--- src/rtl/control_sequencer_pkg.sv ---
// Shared CPU definitions for the control sequencer: state encoding,
// multiply/divide opcodes and IR field bit positions.
package control_sequencer_pkg;

    typedef enum logic [2:0] {
        S_IDLE,
        S_T0,
        S_T1,
        S_T2,
        S_T3,
        S_T4,
        S_T5,
        S_T6
    } state_t;

    localparam logic [4:0] OPC_MUL = 5'b01110;
    localparam logic [4:0] OPC_DIV = 5'b01111;

    localparam int OPC_MSB = 31;
    localparam int OPC_LSB = 27;
    localparam int RA_MSB  = 26;
    localparam int RA_LSB  = 23;
    localparam int RB_MSB  = 22;
    localparam int RB_LSB  = 19;
    localparam int RC_MSB  = 18;
    localparam int RC_LSB  = 15;

    function automatic logic is_muldiv(input logic [4:0] opc);
        return (opc == OPC_MUL) || (opc == OPC_DIV);
    endfunction

endpackage

--- src/rtl/reg_decoder_4to16.sv ---
// Register-select decoder: 4-bit register index to a 16-bit one-hot
// strobe vector, all zero when not enabled.
module reg_decoder_4to16 (
    input  logic        en,
    input  logic [3:0]  idx,
    output logic [15:0] onehot
);

    assign onehot = en ? (16'h0001 << idx) : 16'h0000;

endmodule

--- src/rtl/control_sequencer.sv ---
// Fetch/execute control sequencer for MUL and DIV: walks T0..T6 once per
// start request and decodes datapath strobes from the registered state and IR.
module control_sequencer
    import control_sequencer_pkg::*;
(
    input  logic        clk,
    input  logic        clr,
    input  logic        start,
    input  logic [31:0] ir,
    output logic        PCout,
    output logic        MARin,
    output logic        IncPC,
    output logic        Zin,
    output logic        Zlowout,
    output logic        Zhighout,
    output logic        PCin,
    output logic        Read,
    output logic        MDRin,
    output logic        MDRout,
    output logic        IRin,
    output logic        Yin,
    output logic        MUL,
    output logic        DIV,
    output logic        LOin,
    output logic        HIin,
    output logic [15:0] Rout,
    output logic [15:0] Rin,
    output logic        busy,
    output logic        done,
    output logic        illegal
);

    state_t      state;
    logic [4:0]  opcode;
    logic [3:0]  rb;
    logic [3:0]  rc;
    logic        op_ok;
    logic        rout_en;
    logic [3:0]  rout_idx;
    logic        unused_ir_bits;

    assign opcode = ir[OPC_MSB:OPC_LSB];
    assign rb     = ir[RB_MSB:RB_LSB];
    assign rc     = ir[RC_MSB:RC_LSB];
    assign op_ok  = is_muldiv(opcode);

    // Ra and the immediate bits are not consumed by MUL/DIV sequencing.
    assign unused_ir_bits = ^{ir[RA_MSB:RA_LSB], ir[RC_LSB-1:0]};

    // NOTE: sequential state uses non-blocking assignments so every register
    // updates from pre-edge values regardless of statement order.
    always_ff @(posedge clk) begin
        if (clr) begin
            state <= S_IDLE;
        end else begin
            case (state)
                S_IDLE:  if (start) state <= S_T0;
                S_T0:    state <= S_T1;
                S_T1:    state <= S_T2;
                S_T2:    state <= S_T3;
                S_T3:    state <= op_ok ? S_T4 : S_IDLE;
                S_T4:    state <= S_T5;
                S_T5:    state <= S_T6;
                S_T6:    state <= S_IDLE;
                default: state <= S_IDLE;
            endcase
        end
    end

    // NOTE: every output gets a default before the case so no path can
    // leave one unassigned and infer a latch.
    always_comb begin
        {PCout, MARin, IncPC, Zin, Zlowout, Zhighout, PCin, Read,
         MDRin, MDRout, IRin, Yin, MUL, DIV, LOin, HIin} = '0;
        busy     = (state != S_IDLE);
        done     = 1'b0;
        illegal  = 1'b0;
        rout_en  = 1'b0;
        rout_idx = rc;
        case (state)
            S_T0: begin
                PCout = 1'b1;
                MARin = 1'b1;
                IncPC = 1'b1;
                Zin   = 1'b1;
            end
            S_T1: begin
                Zlowout = 1'b1;
                PCin    = 1'b1;
                Read    = 1'b1;
                MDRin   = 1'b1;
            end
            S_T2: begin
                MDRout = 1'b1;
                IRin   = 1'b1;
            end
            S_T3: begin
                Yin      = op_ok;
                rout_en  = op_ok;
                rout_idx = rb;
                illegal  = !op_ok;
            end
            S_T4: begin
                Zin     = 1'b1;
                MUL     = (opcode == OPC_MUL);
                DIV     = (opcode == OPC_DIV);
                rout_en = 1'b1;
            end
            S_T5: begin
                Zlowout = 1'b1;
                LOin    = 1'b1;
            end
            S_T6: begin
                Zhighout = 1'b1;
                HIin     = 1'b1;
                done     = 1'b1;
            end
            default: ;
        endcase
    end

    reg_decoder_4to16 u_rout_dec (
        .en     (rout_en),
        .idx    (rout_idx),
        .onehot (Rout)
    );

    assign Rin = 16'h0000;

endmodule

--- config.mk ---
export PLATFORM = asap7
export DESIGN_NAME = control_sequencer
export DESIGN_NICKNAME = d
export VERILOG_FILES = /design/src/rtl/control_sequencer_pkg.sv /design/src/rtl/reg_decoder_4to16.sv /design/src/rtl/control_sequencer.sv
export SDC_FILE = /design/constraint.sdc
export NUM_CORES = 1
export LEC_CHECK = 0
export ABC_AREA = 0
export BUFFER_PORTS_ARGS = -buffer_cell BUFx2_ASAP7_75t_R
export CORE_UTILIZATION = 39
export CORNER = BC
export CTS_CLUSTER_DIAMETER = 50
export DETAILED_ROUTE_END_ITERATION = 12
export PLACE_DENSITY_LB_ADDON = 0.3
export SETUP_SLACK_MARGIN = 40.0
export SYNTH_ARGS = -nofsm -noshare
export SYNTH_HDL_FRONTEND = slang
export SYNTH_SLANG_ARGS = --single-unit
--- constraint.sdc ---
# times in ps, capacitances in fF
create_clock -name clk -period 240 [get_ports clk]
set_input_delay 24 -clock clk [delete_from_list [all_inputs] [get_ports clk]]
set_output_delay 24 -clock clk [all_outputs]
set_load 5 [all_outputs]
==> results of run 1 <==
==> routing by layer <==
layer  GRT usage  vias up
M1             -      416
M2         0.121      490
M3         0.124       98
M4        0.0366       37
M5        0.0348        0
M6             0        0
M7             0        -
==> kinds of logic after synthesis <==
kind of cell / count (synthesis) / synth area share
other: 1 / 0.00456
buffers and inverters: 40 / 0.286
AO/OA/AOI/OAI: 17 / 0.193
flip-flops: 3 / 0.0912
AND/OR/NAND/NOR: 42 / 0.426
==> report_power, final <==
part           total, mW  switching, mW  internal, mW
clock             0.0318         0.0101        0.0217
combinational      0.136         0.0809        0.0549
sequential        0.0303        0.00507        0.0253
total              0.198         0.0960         0.102
==> per-stage QoR <==
step                power [mW]  worst slack [ps]  instances  hold WS [ps]   util
floorplan                0.131              62.6        118          30.1      -
global placement         0.142              41.7        179          44.0  0.545
detailed placement       0.143              40.4        179          44.9  0.545
CTS                      0.180              28.2        185          17.8  0.596
global route             0.204              24.8        191          18.0  0.629
finish                   0.198              31.8        191          17.6  0.629
==> path summary, 6_finish.rpt <==
check / start / to / slack (ps) / depth (start not counted)
setup / recovery: state[0] / Rout[11] / 32 / 6
hold / removal: clr / state[2] / 18 / 3
setup reg to reg: state[1] / state[0] / 89 / 6
hold reg to reg: state[1] / state[2] / 70 / 3
==> layout make-up <==
class | count | area [µm²] | share of cell area
clock buffers | 4 | 0.292 | 0.0194
flip-flops and latches | 3 | 0.904 | 0.0601
multi-input cells | 59 | 5.95 | 0.396
inverters | 13 | 0.700 | 0.0466
tie cells | 16 | 0.700 | 0.0466
well taps | 36 | 1.05 | 0.0698
repair buffers | 60 | 5.44 | 0.362
==> cells in the final DEF, fill, tap and decap left out, types with 3 or more instances in the layout <==
cell type and n:
AND3x1 13, OAI21x1 3, OA21x2 4, AND2x2 3
AND3x2 8, OR4x1 4, NAND2x1 3, AND4x1 4
BUFx3 15, INVx1 10, BUFx2 37, AO21x1 4
BUFx6f 11, TIELOx1 16
==> repair_timing <==
item	4_1_cts	5_1_grt
resized for setup	34	7
hold buffers	0	0
pin swaps	12	14
setup buffers	2	6
endpoints found under the setup margin	16	18
==> worst max-delay path: stages (launching register included) <==
cell	delay, ps
DFFHQNx2	49
BUFx6f	19
INVx5	6
AND2x4	14
AO32x2	29
AND3x2	24
BUFx6f	14
==> out/metrics.csv, run 1 <==
metric,value,unit
setup_tns,0,ps
dr_wl_m4,32,µm
clock_latency,25,ps
end_kind,primary output,
grt_pass1_wl,419,µm
wl_m2,85,µm
regMostFlops,state,
vias_per_cell,5.45,
cts_sinks,3,
largest_register_ffs,3,
ys_warn_count,1,
cts_root_buf,BUFx2,
report.final.slew_viol_count,0,
synth.distinct_cells,28,
die_x,6.96,µm
drive_above_1_share,0.600,
cts.clk_slew.worst_paths,7,ps
fmax,4.80,GHz
numCtsBuffers,3,
overflow,0,
rsz0062_at_grt,yes,
ant_nets,0,
final-hold-violation-count,0,
cts_tree,done,
drc,0,
grt_max_degree,14,
synth.avg_cell_area,0.0931,µm²
num_io_pins,86,
grt_pass1_vias,1033,
drv_cap,0,
reg_top3,state (3),
fin_nets,191,
grt.total_usage,0.0640,
worstPathArrival,184,ps
fin_crit,208,ps
io_buffers,50,
period_share,0.867,
synth_top_area_frac,0.182,
setup_viol,0,
n_fill_cell,163,
critPathMaxFanout,8,
design_area,15.0,µm²
start_util,0.402,
synth_area,9.59,µm²
netlist_top_cells_count,"BUFx2 (24), AND3x1 (13), INVx1 (10), AND3x2 (8)",
cellLeakagePower,10.8,nW
synth_top_cell_by_area,BUFx2,
required,216,ps
cp-start-kind,register,
wl_m3,123,µm
vias,1041,
async_reset_ff_frac,0,
wl,264,µm
die_y,6.96,µm
criticalPathCategory,reg2out,
first_pass_iters,2,
ys_seq_area_frac,0.0912,
synth.most_common_cell,BUFx2,
area.growth.synth_to_final,56.7,%
wire_per_inst,1.38,µm
row_count,18,
place_area,13.0,µm²
fin_worst_skew,0.914,ps
synth-seq-cells,3,
place.gp.congestion,0.513,
synth_area_leaders,"BUFx2 (18%), AND3x1 (12%), DFFHQNx1 (9.1%)",
diodes,0,
initialDrtViolationCount,30,
synth_ff_type,DFFHQNx1,
worst_pin_slew,42.3,ps
clockBufferDepth,2,
die_area,48.4,µm²
dp_hpwl,219,µm
p_per_area,13200,nW/µm²
route.top_layer_used,M5,
core,23.9,µm²
status,"finished, final reports clean",
hold_path_class,in2reg,
netlist_instances,103,
irDropWorstVdd,3290,µV
slew-limit-headroom,0.868,
cts_max_level,1,
Power figures use the tool's default switching activity.
==> inputs of run 2 (changes only) <==
--- a/config.mk
+++ b/config.mk
@@ -7,7 +7,10 @@
 export LEC_CHECK = 0
 export ABC_AREA = 0
 export BUFFER_PORTS_ARGS = -buffer_cell BUFx2_ASAP7_75t_R
-export CORE_UTILIZATION = 39
+export CELL_PAD_IN_SITES_DETAIL_PLACEMENT = 1
+export CELL_PAD_IN_SITES_GLOBAL_PLACEMENT = 1
+export CORE_ASPECT_RATIO = 2
+export CORE_UTILIZATION = 23
 export CORNER = BC
 export CTS_CLUSTER_DIAMETER = 50
 export DETAILED_ROUTE_END_ITERATION = 12
@@ -15,4 +18,6 @@
 export SETUP_SLACK_MARGIN = 40.0
 export SYNTH_ARGS = -nofsm -noshare
 export SYNTH_HDL_FRONTEND = slang
+export SYNTH_HIERARCHICAL = 1
+export SYNTH_MINIMUM_KEEP_SIZE = 0
 export SYNTH_SLANG_ARGS = --single-unit
==> run 2 against run 1 <==
Net effect: clock skew is 0.35 ps higher; worst hold slack better by 1.0 ps; count of clock-buffer cells in the layout unchanged; critical path type unchanged; largest cell class unchanged.
==> out/metrics.csv, run 2 <==
metric,value,unit
slew-limit-headroom,0.884,
async_reset_ff_frac,0,
slowest_stage,DFFHQNx1,
slowest_delay,42,ps
num_io_pins,86,
largest_register_ffs,3,
cts_sinks,3,
synth-seq-cells,3,
synth_area_leaders,"BUFx2 (20%), AND5x1 (13%), AND3x1 (11%)",
vias_per_cell,5.00,
synth_comb_area_leader,simple AND/OR/NAND/NOR gates,
cts.clk_slew.worst_paths,8,ps
end_kind,primary output,
rsz0062_at_grt,yes,
reg_top3,state (3),
mostFrequentLayoutCells,"BUFx2 (38), BUFx3 (21), BUFx6f (17)",
cts_max_level,1,
rrSetupSlack,76,ps
cellLeakagePower,12.3,nW
required,216,ps
fin_worst_skew,1.26,ps
synth_top_area_frac,0.196,
mostFrequentLayoutCell,BUFx2,
reg2reg_depth,5,
whs_path_depth,3,
clockBufferDepth,2,
worstPathCellList,NAND2x2 > NOR2x2 > AO21x2 > INVx4 > AND4x2 > BUFx6f,
synth.most_common_cell,BUFx2,
whs,18.7,ps
hold_path_class,in2reg,
area.growth.synth_to_final,107,%
synth_top_cell_by_area,BUFx2,
ys_warn_count,33,
reg2reg_to,state[2],
critPathMaxFanout,8,
initialDrtViolationCount,11,
synth_area,8.92,µm²
grt_pass1_vias,1098,
fmax,4.50,GHz
ys_seq_area_frac,0.0980,
crit_buf_inv,2,
synth_ff_type,DFFHQNx1,
setup_viol,0,
drive_above_1_share,0.741,
diodes,0,
drv_cap,0,
min_from,clr,
status,"finished, final reports clean",
netlist_instances,94,
row_count,32,
wl,403,µm
crit_family,simple AND/OR/NAND/NOR gates,
synth.avg_cell_area,0.0949,µm²
start_util,0.236,
synth.distinct_cells,21,
cts_tree,done,
regMostFlops,state,
fin_nets,194,
setup_tns,0,ps
irDropWorstVdd,1520,µV
io_buffers,50,
cts_root_buf,BUFx2,
grt.total_usage,0.0599,
report.final.slew_viol_count,0,
grt_pass1_wl,529,µm
synthXorXnorAreaFrac,0,
ant_nets,0,
cp_num_cells,6,
period_share,0.927,
p_per_area,7020,nW/µm²
worst_pin_slew,37.3,ps
die_y,10.8,µm
final-hold-violation-count,0,
fin_crit,222,ps
fin_cells,222,
netlist_top_cells_count,"BUFx2 (24), AND3x1 (11), AND5x1 (10), INVx1 (8), AO21x1 (6)",
grt_max_degree,9,
cp-start-kind,register,
vias,1110,
core,37.8,µm²
worstPathArrival,198,ps
synth_simple_gate_area_frac,0.413,
synth_compound_area_frac,0.155,
dp_hpwl,278,µm
worstReg2RegStart,state[2],
criticalPathCategory,reg2out,
place.gp.congestion,0.560,
die_area,69.2,µm²
n_fill_cell,286,
wire_per_inst,1.82,µm
post-route-util,0.488,
p_total,0.130,mW
clock_latency,26,ps
synthAdderAreaFrac,0,
min_to,state[1],
first_pass_iters,2,
drc,0,
numCtsBuffers,3,
dp.cells,199,
overflow,0,
die_x,6.40,µm
==> run 2: cells by family after synthesis <==
| logic type | count (synthesis) |
|---|---|
| simple gates | 36 |
| buf+inv | 40 |
| other cells | 1 |
| compound gates | 14 |
| flops | 3 |
==> run 2: area by class of cell <==
type | instances | area (µm²) | share of cell area
sequential | 3 | 0.904 | 0.0490
inverter | 12 | 0.700 | 0.0379
timing repair buffer | 72 | 6.79 | 0.368
tie | 16 | 0.700 | 0.0379
multi-input combinational | 51 | 7.20 | 0.390
tap | 64 | 1.87 | 0.101
clock buffer | 4 | 0.292 | 0.0158
==> run 2: worst max path at each step <==
stage | from | endpoint | slack [ps]
final | state[0] | Rout[8] | 18
after CTS | state[1] | Rout[10] | 17
after detailed placement | state[1] | Rout[5] | 23
after global routing | state[1] | Rout[1] | 10
after global placement | state[0] | Rout[9] | 24
after floorplan | state[1] | Rout[10] | 43
==> run 2: tightest hold or removal path, delay by kind of cell <==
family                 cells  cell delay [ps]
buffers and inverters      2               17
AO/OA/AOI/OAI              1               12
==> run 2: layer usage <==
metal  up-vias  global-route usage  part of all wire  routed length (µm)
M7           -                   0                 0                   0
M6           0                   0                 0                   0
M5           0              0.0278             0.045                  18
M4          26              0.0259             0.082                  33
M3          80               0.146              0.57                 228
M2         581              0.0880              0.31                 123
M1         423                   -                 -                   -
==> run 2: per-stage QoR <==
stage	setup WS (ps)	cell area, µm²
floorplan	43.1	9.65
global placement	23.5	13.2
detailed placement	23.1	13.2
CTS	17.3	15.3
global route	9.96	18.5
finish	17.6	18.5
==> run 2: what timing repair did <==
action,4_1_cts,5_1_grt
hold buffers,0,0
setup endpoints to repair,16,16
pin swaps,12,17
setup buffers,9,8
gates resized for setup,36,38
cloned,2,0
==> run 2: where the power goes <==
group / leakage, nW / switching, mW / internal [mW]
sequential: 0.575 / 0.00123 / 0.0208
clock: 0.174 / 0.0109 / 0.0217
combinational: 11.6 / 0.0465 / 0.0284
total: 12.3 / 0.0586 / 0.0710
